### src/rtl/ghostbus_pkg.sv
// ============================================================================
// Module      : ghostbus_pkg
// Description : Shared types and constants for the ghostbus host sequencer.
// Revision    : 1.0 - initial release
// ============================================================================
`default_nettype none

package ghostbus_pkg;

    localparam int c_DEF_AW     = 24;
    localparam int c_DEF_DW     = 32;
    localparam int c_RD_LAT_MAX = 15;
    localparam int c_LAT_CNT_W  = 4;

    typedef enum logic [1:0] {
        GB_IDLE   = 2'd0,
        GB_STROBE = 2'd1,
        GB_WAIT   = 2'd2,
        GB_RESP   = 2'd3
    } gb_host_state_t;

    // Counter preload for a read: zero means "capture in the strobe cycle".
    function automatic logic [c_LAT_CNT_W-1:0] lat_load(input int rd_lat);
        return c_LAT_CNT_W'(rd_lat - 1);
    endfunction

endpackage

`default_nettype wire

### src/rtl/ghostbus_host_seq.sv
// ============================================================================
// Module      : ghostbus_host_seq
// Description : Ghostbus initiator; single-beat commands in, one strobe per
//               command, read data returned on a response port.
//               Optional macro GHOSTBUS_HOST_WRITE_ACK_EN adds write responses.
// Revision    : 1.0 - initial release
// ============================================================================
`default_nettype none

module ghostbus_host_seq
    import ghostbus_pkg::*;
#(
    parameter int AW     = c_DEF_AW,
    parameter int DW     = c_DEF_DW,
    parameter int RD_LAT = 1
) (
    input  logic          clk,
    input  logic          rst_n,
    input  logic          cmd_valid,
    output logic          cmd_ready,
    input  logic          cmd_we,
    input  logic [AW-1:0] cmd_addr,
    input  logic [DW-1:0] cmd_wdata,
    output logic          rsp_valid,
    input  logic          rsp_ready,
    output logic          rsp_we,
    output logic [DW-1:0] rsp_rdata,
    output logic [AW-1:0] gb_addr,
    output logic [DW-1:0] gb_wdata,
    output logic          gb_we,
    output logic          gb_re,
    input  logic [DW-1:0] gb_rdata,
    output logic          busy
);

    gb_host_state_t         state_q;
    logic [c_LAT_CNT_W-1:0] cnt_q;
    logic                   op_we_q;
    logic                   cmd_ready_q;
    logic                   rsp_valid_q;
    logic                   rsp_we_q;
    logic [DW-1:0]          rsp_rdata_q;
    logic [AW-1:0]          gb_addr_q;
    logic [DW-1:0]          gb_wdata_q;
    logic                   gb_we_q;
    logic                   gb_re_q;
    logic                   busy_q;

    // The latency counter is loaded on accept so the strobe cycle counts as
    // the first read-latency cycle; capture happens when it reaches zero.
    always_ff @(posedge clk or negedge rst_n) begin
        if (!rst_n) begin
            state_q     <= GB_IDLE;
            cnt_q       <= '0;
            op_we_q     <= 1'b0;
            cmd_ready_q <= 1'b0;
            rsp_valid_q <= 1'b0;
            rsp_we_q    <= 1'b0;
            rsp_rdata_q <= '0;
            gb_addr_q   <= '0;
            gb_wdata_q  <= '0;
            gb_we_q     <= 1'b0;
            gb_re_q     <= 1'b0;
            busy_q      <= 1'b0;
        end else begin
            gb_we_q <= 1'b0;
            gb_re_q <= 1'b0;
            case (state_q)
                GB_IDLE: begin
                    cmd_ready_q <= 1'b1;
                    if (cmd_valid && cmd_ready_q) begin
                        gb_addr_q   <= cmd_addr;
                        gb_wdata_q  <= cmd_wdata;
                        op_we_q     <= cmd_we;
                        gb_we_q     <= cmd_we;
                        gb_re_q     <= !cmd_we;
                        cnt_q       <= lat_load(RD_LAT);
                        cmd_ready_q <= 1'b0;
                        busy_q      <= 1'b1;
                        state_q     <= GB_STROBE;
                    end
                end
                GB_STROBE, GB_WAIT: begin
                    if (op_we_q) begin
`ifdef GHOSTBUS_HOST_WRITE_ACK_EN
                        rsp_valid_q <= 1'b1;
                        rsp_we_q    <= 1'b1;
                        rsp_rdata_q <= '0;
                        state_q     <= GB_RESP;
`else
                        cmd_ready_q <= 1'b1;
                        busy_q      <= 1'b0;
                        state_q     <= GB_IDLE;
`endif
                    end else if (cnt_q == '0) begin
                        rsp_rdata_q <= gb_rdata;
                        rsp_we_q    <= 1'b0;
                        rsp_valid_q <= 1'b1;
                        state_q     <= GB_RESP;
                    end else begin
                        cnt_q   <= cnt_q - 1'b1;
                        state_q <= GB_WAIT;
                    end
                end
                GB_RESP: begin
                    if (rsp_ready) begin
                        rsp_valid_q <= 1'b0;
                        cmd_ready_q <= 1'b1;
                        busy_q      <= 1'b0;
                        state_q     <= GB_IDLE;
                    end
                end
                default: begin
                    state_q <= GB_IDLE;
                end
            endcase
        end
    end

    assign cmd_ready = cmd_ready_q;
    assign rsp_valid = rsp_valid_q;
    assign rsp_we    = rsp_we_q;
    assign rsp_rdata = rsp_rdata_q;
    assign gb_addr   = gb_addr_q;
    assign gb_wdata  = gb_wdata_q;
    assign gb_we     = gb_we_q;
    assign gb_re     = gb_re_q;
    assign busy      = busy_q;

endmodule

`default_nettype wire

### config.mk
export PLATFORM = asap7
export DESIGN_NAME = ghostbus_host_seq
export DESIGN_NICKNAME = d
export VERILOG_FILES = /design/src/rtl/ghostbus_pkg.sv /design/src/rtl/ghostbus_host_seq.sv
export SDC_FILE = /design/constraint.sdc
export NUM_CORES = 1
export LEC_CHECK = 0
export ABC_AREA = 1
export BUFFER_PORTS_ARGS = -buffer_cell BUFx2_ASAP7_75t_R
export CORE_UTILIZATION = 55
export CORNER = BC
export DETAILED_ROUTE_END_ITERATION = 7
export PLACE_DENSITY_LB_ADDON = 0.12
export SYNTH_ARGS = -nofsm -noshare
export SYNTH_HDL_FRONTEND = slang
export SYNTH_SLANG_ARGS = --single-unit
### constraint.sdc
# times in ps, capacitances in fF
create_clock -name clk -period 402 [get_ports clk]
set_input_delay 0 -clock clk [delete_from_list [all_inputs] [get_ports clk]]
set_output_delay 0 -clock clk [all_outputs]
set_load 1 [all_outputs]
# Word level (Yosys, flattened, before mapping)
# Index checks and enable logic that the tools add are counted.
# totals
input_bits,93
output_inout_bits,94
ram_bits,0
n_memories,0
reg_bits,100
latchBits,0
wordCells,60
mem_bits_ro,0
# classes
bitwise,1
shift,0
n_eq_ne,9
mul,0
addsub,1
div_mod_pow,0
muxes,24
reduce_logical,14
n_lt_le_gt_ge,0
# op_table
cell,n
1-bit 2-to-1 mux,13
4-bit 2-to-1 mux,3
2-bit inequality test (second input constant),6
4-bit case mux with 2 select lines,1
4-bit AND reduction,2
2-bit 2-to-1 mux,3
1-bit case mux with 3 select lines,2
2-bit case mux with 3 select lines,1
2-bit AND reduction,3
3-bit AND reduction,2
2-bit equality test (second input constant),2
4-bit logical NOT,1
2-bit nonzero test,2
4-bit by 1-bit subtractor with 4-bit output (second input constant),1
2-bit by 1-bit equality test with 1-bit output (second input constant),1
2-bit logical NOT,1
1-bit case mux with 2 select lines,1
2-bit OR reduction,1
1-bit logical AND,1
1-bit logical NOT,1
1-bit NOT,1

# Depth between registers and ports, before layout
# Gate-level depths: netlist (run 1).
# logic_depth
word_depth,4
mapped_depth,8
ltp_nobuf,7

# Least setup slack after synthesis (run 1)
# No wires, ideal clock.
# synth_timing
path_type,register to register
from,register state_q[0]
to,register cnt_q[0]
path_stages_with_launch,7
arrival_time_ps,155.0
period_less_slack_ps,169.9
required_ps,387.1
slack_ps,232.1
setup_ps,14.9
path_cell_list,DFFASRHQNx1 -> NAND2x1 -> NOR2x2 -> BUFx4f -> OAI21x1 -> NOR2x1 -> NOR2x1
# synth_via
elab_chain_cells,4
elab_cells_between_ends,10
# synth_rtl
item,line,source
from (decl),ghostbus_host_seq.sv:36,gb_host_state_t state_q;
from (signal assigned),ghostbus_host_seq.sv:53,state_q <= GB_IDLE;
from (signal assigned),ghostbus_host_seq.sv:80,state_q <= GB_STROBE;
from (signal assigned),ghostbus_host_seq.sv:93,state_q <= GB_IDLE;
2-bit by 1-bit equality test with 1-bit output / 2-bit equality test (equally long branches),ghostbus_host_seq.sv:68,case (state_q)
2-bit OR reduction,ghostbus_host_seq.sv:68,
2-bit inequality test (no line) / 2-bit nonzero test (equally long branches),-,
4-bit AND reduction (no line),-,
to (signal assigned),ghostbus_host_seq.sv:77,cnt_q <= lat_load(RD_LAT);
to (signal assigned),ghostbus_host_seq.sv:101,cnt_q <= cnt_q - 1'b1;
to (decl),ghostbus_host_seq.sv:37,logic [c_LAT_CNT_W-1:0] cnt_q;
# Several ways; a longest one is shown, not always the timed one.
# A chain may end at the register's enable or synchronous reset.

# Worst setup path in the final report (run 1)
# layout_timing
from,register cnt_q[0]
to,register rsp_rdata_q[29] (netlist: rsp_rdata[29])
# layout_via
elab_chain_cells,2
# layout_rtl
item,line,source
4-bit logical NOT,ghostbus_host_seq.sv:95,end else if (cnt_q == '0) begin
3-bit AND reduction (no line),-,
to (signal assigned),ghostbus_host_seq.sv:96,rsp_rdata_q <= gb_rdata;
to (decl),ghostbus_host_seq.sv:42,logic [DW-1:0] rsp_rdata_q;
# No other way between the ends.

==> results.md, run 1 <==
- Power Density: a little over 20000 nW/µm²
- Final Hold Viols: 1
- Placed inst area: approximately 86 µm²
- CTS tree: done
- M2 Routed Length: roughly 640 µm
- Vias in the first global route: 5728
- CTS H-Tree Depth: 3
- Clock root cell: BUFx4
- WP data arrival: 318 ps
- Seq/Total Area, Yosys: 0.563
- Leak: 52.5 nW
- Die Span X: 13.1 µm
- Worst R2R Path Depth: 7
- Final Cell Area: 115 µm²
- Worst-margin pin slew: between 150 and 200 ps
- First-pass DRT Iterations: 5
- CTS Buffer Depth: 2
- Failing checks: hold timing
- Filler cells: 225
- Cell Area, Synth: 67.4 µm²
- HP Class: input pin to asynchronous set/reset pin
- Antenna violation net count after detailed routing: 0
- Row count: 40
- Crit path capture type: flip-flop
- Pre-CTS setup slack: roughly 160 ps
- Final Setup Violations: 0
- Final wirelength: 2640 µm
- Worst hold margin: -0.118 ps
- GRT Resource Usage Total: 0.118
- Area contributors post-synth: DFFASRHQNx1 56%, INVx1 8.8%, NOR2x1 8.6%
- CORE AREA: 119 µm²
- Die ar.: 171 µm²
- Critical Path Source Type: flip-flop
- Layout overhead on the synthesized area: 70.1%
- Relative slew margins: 0.530
- Outcome: finished, violations left
- RSZ-0062 raised after global routing: false
- Worst reg2reg endpoint: rsp_rdata[29]$_DFFE_PN0P_
- Worst Clk Skew: 3.70 ps
- Synth Instances: 479
- Io pins: 187
- Int Pwr: approximately 1.4 mW
- FF+latch area: between 30 and 40 µm²
- Post-Syn Area per Cell: about 0.14 µm²
- DR WL M3: between 1000 and 1500 µm
- DP HPWL: 1030 µm
- Vias: 7440
- Layout cell share with drive strength beyond 1: 0.525
- Comb pwr share: 0.565
- GPL Wtd Cong: just under 0.6
- IO buf count: ~190
- Fmax: 3.57 GHz
- Routed WL per cell: 2.18 µm
- CTS clk-pin slew, worst paths: 23 ps
- Worst R2R Start: cnt_q[0]$_DFFE_PN0P_
- Switch Pwr: 921 µW
- Clock power share: 0.097
- Sequential cell fraction of total power: 0.337
- Diodes inserted: 0
- Fin nets: 1219
- Yosys reg bits: 100
- Final worst slack: 122 ps
- Fin. max-slew vios: 0
- Crit Path Max Fanout: 38
- Avg Vias per Cell: a little over 6
- M4 WL: 394 µm
- DRC Markers: 0
- Net Sw Frac: 0.399
- First-pass GRT wire length: 2600 µm
- Worst-skew pair later-pin latency: between 50 and 60 ps
- Cell taking the most area after synthesis: DFFASRHQNx1
- GR Overflow Total: 0
- Cell variety after synth: 22
- Max-capacitance violation count: 0
- Setup TNS: 0 ps
- Fin crit share: 0.696
- Setup Crit Path Kind: flip-flop to flip-flop
- Largest net degree at the start of global routing: 65
- CP Data Required Time: 440 ps
- Synth top area share: 0.563
- Max IR drop VDD: 0.0127 V
- FF-to-FF setup slack: 122 ps
- DRT iter0 DRCs: between 150 and 200
- Crit path time final: 280 ps
- Die Ht: 13.1 µm
- CTS Buf Count: 9
- Synthesis Warnings: 1
- Multi-input combinational cell area: approximately 21 µm²
- Clock sink count: 100
- Initial Util: 0.566
==> Yosys cell counts <==
cell         instances
AND2x2               3
BUFx4f               4
AO21x1              58
BUFx2                9
AND2x4               1
TIEHIx1              1
INVx2                2
OAI21x1             33
DFFASRHQNx1        100
NAND2x2             11
XOR2x2               1
NOR2x1              66
TIELOx1              1
AOI21x1              7
AOI22x1              2
NOR2x2               1
BUFx3                5
INVx1              135
BUFx6f               1
OA21x2               1
NAND2x1             36
BUFx12f              1
==> layer usage <==
layer,GRT usage,vias to the layer above,share of wire
M1,-,2576,-
M2,0.236,3738,0.24
M3,0.250,955,0.53
M4,0.0488,171,0.15
M5,0.0470,0,0.072
M6,0,0,0
M7,0,-,0
==> critical path, cell delays in order (launching register included) <==
cell         delay (ps)
DFFASRHQNx1          56
NAND2x1              23
NOR2x1               22
NAND2x2              60
BUFx6f               45
NAND2x1              15
OAI21x1               8
BUFx2                16
==> cell families (layout without fill, tap and decap cells) <==
| kind of cell | after synthesis | after routing | synth area share |
|---|---|---|---|
| buffers and inverters | 157 | 709 | 0.119 |
| and+or+nand+nor | 118 | 118 | 0.165 |
| AOI/OAI and AO/OA | 101 | 101 | 0.150 |
| DFF | 100 | 100 | 0.563 |
| other | 2 | 101 | 0.00130 |
| xor gates and xnor gates | 1 | 1 | 0.00238 |
==> power groups by stage <==
stage	Combinational, mW	Sequential [mW]	Clock, mW
floorplan	0.680	0.758	0
global placement	0.924	0.767	0
detailed placement	0.938	0.771	0
CTS	1.08	0.761	0.213
global route	1.35	0.786	0.228
finish	1.31	0.780	0.225
==> worst max path at each step <==
stage                     depth (start not counted)                   start  slack, ps                        end
final                                             7    cnt_q[0]$_DFFE_PN0P_        122  rsp_rdata[29]$_DFFE_PN0P_
after global routing                              8  state_q[1]$_DFFE_PN0P_        119   rsp_rdata[5]$_DFFE_PN0P_
after CTS                                         8  state_q[1]$_DFFE_PN0P_        144  rsp_rdata[13]$_DFFE_PN0P_
after detailed placement                          7  state_q[1]$_DFFE_PN0P_        161  rsp_rdata[13]$_DFFE_PN0P_
after global placement                            7  state_q[1]$_DFFE_PN0P_        164  rsp_rdata[29]$_DFFE_PN0P_
after floorplan                                   6  state_q[0]$_DFFE_PN0P_        232       cnt_q[0]$_DFFE_PN0P_
==> per-stage QoR <==
stage | utilization | total power, mW | cells
3_3_place_gp | 0.724 | 1.69 | 827
3_5_place_dp | 0.724 | 1.71 | 827
4_1_cts | 0.843 | 2.05 | 1013
5_1_grt | 0.963 | 2.36 | 1210
6_report | 0.963 | 2.31 | 1210
2_1_floorplan | - | 1.44 | 578
==> what timing repair did <==
item	in CTS	in global routing
setup endpoints to repair	0	0
hold endpoints to repair	136	106
setup buffers	0	0
gates resized for setup	0	0
hold buffers	171	197
==> layout by cell type, fill, tap and decap left out, types with 2 or more instances in the layout <==
cell and n:
AOI21x1 7, INVx4 2, AO21x1 58, INVx1 135, NOR2x1 66, OAI21x1 33, AOI22x1 2, AND2x2 3
BUFx2 554, DFFASRHQNx1 100, NAND2x1 35, BUFx6f 3, BUFx4 9, TIEHIx1 100, NAND2x2 12, INVx2 2
==> area by class of cell <==
| class | instances | area share |
|---|---|---|
| Multi-Input combinational cell | 220 | 0.187 |
| Tie cell | 101 | 0.0385 |
| Tap cell | 80 | 0.0204 |
| Clock buffer | 12 | 0.0122 |
| Inverter | 137 | 0.0525 |
| Timing Repair Buffer | 557 | 0.356 |
| Sequential cell | 100 | 0.331 |
| Clock inverter | 3 | 0.00216 |
==> flip-flops by register name, summed over array words and instances, names as in the netlist <==
register	cells
gb_wdata	32
rsp_rdata	32
gb_addr	24
cnt_q	4
state_q	2
busy	1
cmd_ready	1
gb_re	1
gb_we	1
op_we_q	1
rsp_valid	1
Power figures use the tool's default switching activity.
==> inputs of run 2 (changes only) <==
--- a/config.mk
+++ b/config.mk
@@ -7,7 +7,7 @@
 export LEC_CHECK = 0
 export ABC_AREA = 1
 export BUFFER_PORTS_ARGS = -buffer_cell BUFx2_ASAP7_75t_R
-export CORE_UTILIZATION = 55
+export CORE_UTILIZATION = 51
 export CORNER = BC
 export DETAILED_ROUTE_END_ITERATION = 7
 export PLACE_DENSITY_LB_ADDON = 0.12
==> constraint.sdc (replaced) <==
# times in ps, capacitances in fF
create_clock -name clk -period 281 [get_ports clk]
set_input_delay 0 -clock clk [delete_from_list [all_inputs] [get_ports clk]]
set_output_delay 0 -clock clk [all_outputs]
set_load 1 [all_outputs]
==> run 2 against run 1 <==
Net effect:
- global-route usage down 1.3 points
- largest cell class unchanged
- clock-buffer cell count rose by 1
- critical path type unchanged
- die area increased by 6.6%
- utilization decreased by 7.6 points
- the run now ends clean
- register-to-register slack worse by 77 ps
- largest power group unchanged
- clock skew grew 0.68 ps
- first-iteration DRC count is 16% lower
- final area rose by 0.52%
- highest routed layer unchanged
- hold slack improved by 2.2 ps
- critical endpoint is now gb_wdata[30]$_DFFE_PN0P_
- sequential share of layout area is 0.17 points lower
==> results.md, run 2 (same netlist as run 1, synthesis figures left out) <==
- Outcome: completed
- Crit path time final: 236 ps (-43.5 ps)
- Worst-margin pin slew: 110 ps (-40.0 ps)
- Clock root cell: BUFx4
- Worst R2R Path Depth: 6 (-1)
- Power Density: 27900 nW/µm² (+38%)
- Io pins: 187 (unchanged)
- RSZ-0062 raised after global routing: false
- Avg Vias per Cell: 5.66 (-7.9%)
- Max-capacitance violation count: 0 (unchanged)
- Relative slew margins: 0.655 (+0.125)
- HP Class: input pin to flip-flop
- Final wirelength: 2160 µm (-18%)
- IO buf count: 185 (unchanged)
- CP Data Required Time: 319 ps (-121 ps)
- Antenna violation net count after detailed routing: 0 (unchanged)
- Worst reg2reg endpoint: gb_wdata[30]$_DFFE_PN0P_
- Vias in the first global route: 5584 (-2.5%)
- Fin crit share: 0.841 (+0.145)
- Largest net degree at the start of global routing: 46 (-29%)
- CTS Buf Count: 9 (unchanged)
- Initial Util: 0.519 (-0.0473)
- DRC Markers: 0 (unchanged)
- Diodes inserted: 0 (unchanged)
- Die Span X: 13.5 µm (+3.3%)
- Worst-skew pair later-pin latency: 50 ps (about the same)
- Most common cell after layout, fill and taps aside: BUFx2
- First-pass GRT wire length: 2480 µm (-4.4%)
- First-pass DRT Iterations: 4 (-1)
- Critical Path Source Type: flip-flop
- Hold worst-path end: state_q[0]$_DFFE_PN0P_
- Worst hold stages: 6
- CTS tree: done
- Max IR drop VDD: 0.0103 V (-19%)
- FF-to-FF setup slack: 45 ps (-77 ps)
- Worst hold margin: 2.03 ps (+2.15 ps)
- Fin. max-slew vios: 0 (unchanged)
- CTS Buffer Depth: 2 (unchanged)
- Most frequent cells in the layout: 557 x BUFx2, 135 x INVx1, 100 x DFFASRHQNx1, 100 x TIEHIx1, 66 x NOR2x1
- Setup Crit Path Kind: flip-flop to flip-flop
- Fin nets: 1225 (+0.49%)
- Die ar.: 182 µm² (+6.6%)
- CTS clk-pin slew, worst paths: 24 ps (about the same)
- WP data arrival: 274 ps (-44 ps)
- Worst Clk Skew: 4.38 ps (+0.681 ps)
- GRT Resource Usage Total: 0.106 (-0.0126)
- Leak: 53.1 nW (+1.1%)
- Clock sink count: 100 (unchanged)
- DRT iter0 DRCs: 143 (-16%)
- Setup TNS: 0 ps (unchanged)
- Routed WL per cell: 1.77 µm (-19%)
- Final Hold Viols: 0 (-1)
- Worst R2R Start: state_q[0]$_DFFE_PN0P_
- Vias: 6916 (-7.0%)
- CTS H-Tree Depth: 3 (unchanged)
- GPL Wtd Cong: 0.556 (-4.2%)
- DP HPWL: 1060 µm (+2.6%)
- Hold Buf Count CTS: 172 (+0.58%)
- CORE AREA: 130 µm² (+9.1%)
- Layout overhead on the synthesized area: 71.0%
- GR Overflow Total: 0 (unchanged)
- Die Ht: 13.5 µm (+3.3%)
- Crit Path Max Fanout: 35 (-7.9%)
- Layout cell share with drive strength beyond 1: 0.528 (+0.00293)
- Post CTS Setup Buffer Count: 0 (unchanged)
- Worst Hold Launch: cmd_valid
- Post-CTS sizing: 0 (unchanged)
- Fmax: 4.23 GHz (+18%)
- Row count: 42 (+5.0%)
- Crit path capture type: flip-flop
- Final Setup Violations: 0 (unchanged)
[run 2: changes by cell type in the layout (fill, tap and decap cells not counted), sizes merged]
| cell | change |
|---|---|
| BUF | +7 |
[run 2: power breakdown]
part | switching (mW) | internal, mW | leakage, nW
clock network | 0.182 | 0.121 | 1.22
registers | 0.185 | 0.919 | 11.5
logic | 0.867 | 0.943 | 40.3
total | 1.23 | 1.98 | 53.1
[run 2: final cells by class]
class,instances,area [µm²]
clock buffer,13,1.37
clock inverter,3,0.248
fill,455,14.6
inverter,137,6.02
multi-input combinational,220,21.4
sequential,100,37.9
tap,84,2.45
tie,101,4.42
timing repair buffer,563,41.3
[run 2: metrics by stage]
stage / utilization / instances / power, mW / instance area, µm² / setup slack, ps
after floorplan: - / 578 / 2.06 / 71.7 / 111
after global placement: 0.668 / 836 / 2.43 / 86.7 / 69.2
after detailed placement: 0.668 / 836 / 2.45 / 86.7 / 65.6
after CTS: 0.777 / 1024 / 2.94 / 101 / 56.1
after global routing: 0.887 / 1221 / 3.32 / 115 / 36.2
final: 0.887 / 1221 / 3.22 / 115 / 44.8
[run 2: worst max path at each step]
stage                                       from                       end  cells past startpoint
after floorplan           state_q[0]$_DFFE_PN0P_      cnt_q[0]$_DFFE_PN0P_                      6
final                     state_q[0]$_DFFE_PN0P_  gb_wdata[30]$_DFFE_PN0P_                      6
after global placement    state_q[0]$_DFFE_PN0P_       op_we_q$_DFFE_PN0P_                      5
after CTS                 state_q[0]$_DFFE_PN0P_  gb_wdata[26]$_DFFE_PN0P_                      6
after global routing      state_q[0]$_DFFE_PN0P_  gb_wdata[30]$_DFFE_PN0P_                      6
after detailed placement  state_q[0]$_DFFE_PN0P_       op_we_q$_DFFE_PN0P_                      5
[run 2: layer usage]
layer  vias up  part of all wire  routed length, µm  track usage
M7           -                 0                  0            0
M6           0                 0                  0            0
M5           0             0.057                123       0.0487
M4         128              0.12                252       0.0413
M3         592              0.54               1170        0.214
M2        3607              0.28                613        0.218
M1        2589                 -                  -            -
[run 2: worst max-delay path, stage by stage (launching register included)]
cell         delay, ps
DFFASRHQNx1         60
NAND2x1             27
NOR2x2              33
BUFx3               48
NOR2x1              17
AO21x1              16
BUFx2               14
==> inputs of run 3 (changes only) <==
--- a/config.mk
+++ b/config.mk
@@ -7,7 +7,7 @@
 export LEC_CHECK = 0
 export ABC_AREA = 1
 export BUFFER_PORTS_ARGS = -buffer_cell BUFx2_ASAP7_75t_R
-export CORE_UTILIZATION = 51
+export CORE_UTILIZATION = 46
 export CORNER = BC
 export DETAILED_ROUTE_END_ITERATION = 7
 export PLACE_DENSITY_LB_ADDON = 0.12
==> constraint.sdc (replaced) <==
# times in ps, capacitances in fF
create_clock -name clk -period 200 [get_ports clk]
set_input_delay 0 -clock clk [delete_from_list [all_inputs] [get_ports clk]]
set_output_delay 0 -clock clk [all_outputs]
set_load 1 [all_outputs]
==> run 3 against run 2 <==
Net effect:
- the run now ends with setup timing unresolved
- hold slack improved by 3.7 ps
- first-iteration DRC count decreased by 8.4%
- critical path depth fell by 1
- flip-flop and latch count unchanged
- die area is 9.2% higher
- maximum frequency up 17%
- register-to-register slack worse by 46 ps
- critical path type unchanged
==> results.md, run 3 (same netlist as run 1, synthesis figures left out) <==
- Worst-skew pair later-pin latency: 49 ps (-2 ps)
- Final worst slack: -1.41 ps (-46.2 ps)
- Crit Path Max Fanout: 45 (+29%)
- Vias: 6716 (-2.9%)
- Layout cell share with drive strength beyond 1: 0.530 (+0.00207)
- Most common cell after layout, fill and taps aside: BUFx2
- Worst-margin pin slew: 179 ps (+69.1 ps)
- Leak: 54.1 nW (+1.9%)
- GPL Wtd Cong: 0.557 (+0.27%)
- Setup Crit Path Kind: flip-flop to flip-flop
- Diodes inserted: 0 (unchanged)
- Clock root cell: BUFx4
- Final Cell Area: 116 µm² (+0.77%)
- Relative slew margins: 0.439 (-0.216)
- RSZ-0062 raised after global routing: true
- Layout overhead on the synthesized area: 72.3%
- Largest net degree at the start of global routing: 52 (+13%)
- Die Span X: 14.1 µm (+4.5%)
- GR Overflow Total: 0 (unchanged)
- Crit path capture type: flip-flop
- Row count: 44 (+4.8%)
- Fin nets: 1230 (+0.41%)
- First-pass GRT wire length: 2530 µm (+1.8%)
- Avg Vias per Cell: 5.46 (-3.6%)
- Worst Hold Launch: gb_rdata[8]
- Critical Path Source Type: flip-flop
- First-pass DRT Iterations: 5 (+1)
- CTS Buffer Depth: 2 (unchanged)
- Worst R2R Path Depth: 5 (-1)
- Die ar.: 199 µm² (+9.2%)
- Worst R2R Start: state_q[1]$_DFFE_PN0P_
- Io pins: 187 (unchanged)
- M2 Routed Length: 577 µm (-5.9%)
- CTS Buf Count: 9 (unchanged)
- Antenna violation net count after detailed routing: 0 (unchanged)
- Setup TNS: -6.08 ps (-6.08 ps)
- Failing checks: setup timing
- WP data arrival: 236 ps (-38 ps)
- Max IR drop VDD: 0.00924 V (-10%)
- Placed inst area: 87.1 µm² (+0.54%)
- Vias in the first global route: 5609 (+0.45%)
- CTS clk-pin slew, worst paths: 21 ps (-2 ps)
- Final wirelength: 1970 µm (-9.0%)
- Crit path from: state_q[1]$_DFFE_PN0P_
- Most frequent cells in the layout: 556 x BUFx2, 135 x INVx1, 100 x DFFASRHQNx1, 100 x TIEHIx1, 66 x NOR2x1
- DP HPWL: 1050 µm (-0.93%)
- Routed WL per cell: 1.60 µm (-9.6%)
- Die Ht: 14.1 µm (+4.5%)
- Fin crit share: 1.01 (+0.166)
- CTS tree: done
- Initial Util: 0.471 (-0.0480)
- CP Data Required Time: 235 ps (-84 ps)
- Fin. max-slew vios: 0 (unchanged)
- DR WL M3: 1070 µm (-9.1%)
- Final Hold Viols: 0 (unchanged)
- DRT iter0 DRCs: 131 (-8.4%)
- CORE AREA: 143 µm² (+10%)
- Worst Clk Skew: 3.07 ps (-1.32 ps)
- Clock sink count: 100 (unchanged)
- GRT Resource Usage Total: 0.0974 (-0.00837)
- Outcome: finished, violations left
- Fmax: 4.96 GHz (+17%)
- M4 WL: 215 µm (-15%)
- Power Density: 37800 nW/µm² (+35%)
- Max-capacitance violation count: 0 (unchanged)
- Final Setup Violations: 6 (+6)
- CTS H-Tree Depth: 3 (unchanged)
- HP Class: input pin to flip-flop
- Crit path time final: 201 ps (-34.8 ps)
- DRC Markers: 0 (unchanged)
- Worst hold stages: 7 (+1)
- IO buf count: 185 (unchanged)
-- run 3: cell type report --
class	instances	area, µm²
timing repair buffer	568	42.1
tie	101	4.42
clock buffer	13	1.41
sequential	100	37.9
multi-input combinational	220	21.4
fill	563	27.0
clock inverter	3	0.248
tap	88	2.57
inverter	137	6.02
-- run 3: path summary, 6_finish.rpt --
kind                                       endpoint  slack (ps)
max reg2reg                 gb_wdata[2]$_DFFE_PN0P_          -1
max in group asynchronous   gb_addr[21]$_DFFE_PN0P_         109
min                        rsp_rdata[8]$_DFFE_PN0P_           6
min in group asynchronous           gb_re$_DFF_PN0_           8
min reg2reg                    cnt_q[3]$_DFFE_PN0P_          40
max                         gb_wdata[2]$_DFFE_PN0P_          -1
-- run 3: critical path: stages, from the launching register on --
cell and delay, ps:
DFFASRHQNx1 58, NAND2x1 25, NOR2x2 23, BUFx6f 26, NOR2x1 15, AO21x1 14
-- run 3: repair_timing --
item / 4_1_cts / 5_1_grt
resized for setup: 0 / 3
setup buffers: 0 / 3
endpoints found under the hold margin: 199 / 168
endpoints found under the setup margin: 0 / 31
hold buffers: 173 / 196
-- run 3: per-layer routing --
metal,vias to the layer above,track usage,part of all wire
M1,2599,-,-
M2,3432,0.200,0.29
M3,559,0.198,0.54
M4,126,0.0370,0.11
M5,0,0.0437,0.054
M6,0,0,0
M7,-,0,0
-- run 3: report_power, final --
group / switching [mW] / leakage [nW] / internal (mW)
sequential: 0.250 / 11.5 / 1.29
combinational: 1.16 / 41.3 / 1.26
clock: 0.249 / 1.26 / 0.175
-- run 3: per-stage QoR --
| step | hold WS [ps] | utilization | cells | setup slack, ps | power, mW |
|---|---|---|---|---|---|
| 2_1_floorplan | -16.9 | - | 578 | 30.1 | 2.89 |
| 3_3_place_gp | 9.91 | 0.609 | 842 | 20.5 | 3.42 |
| 3_5_place_dp | 10.2 | 0.609 | 842 | 14.4 | 3.45 |
| 4_1_cts | -40.3 | 0.709 | 1031 | 3.39 | 4.13 |
| 5_1_grt | 2.88 | 0.811 | 1230 | -2.77 | 4.54 |
| 6_report | 5.68 | 0.811 | 1230 | -1.41 | 4.38 |
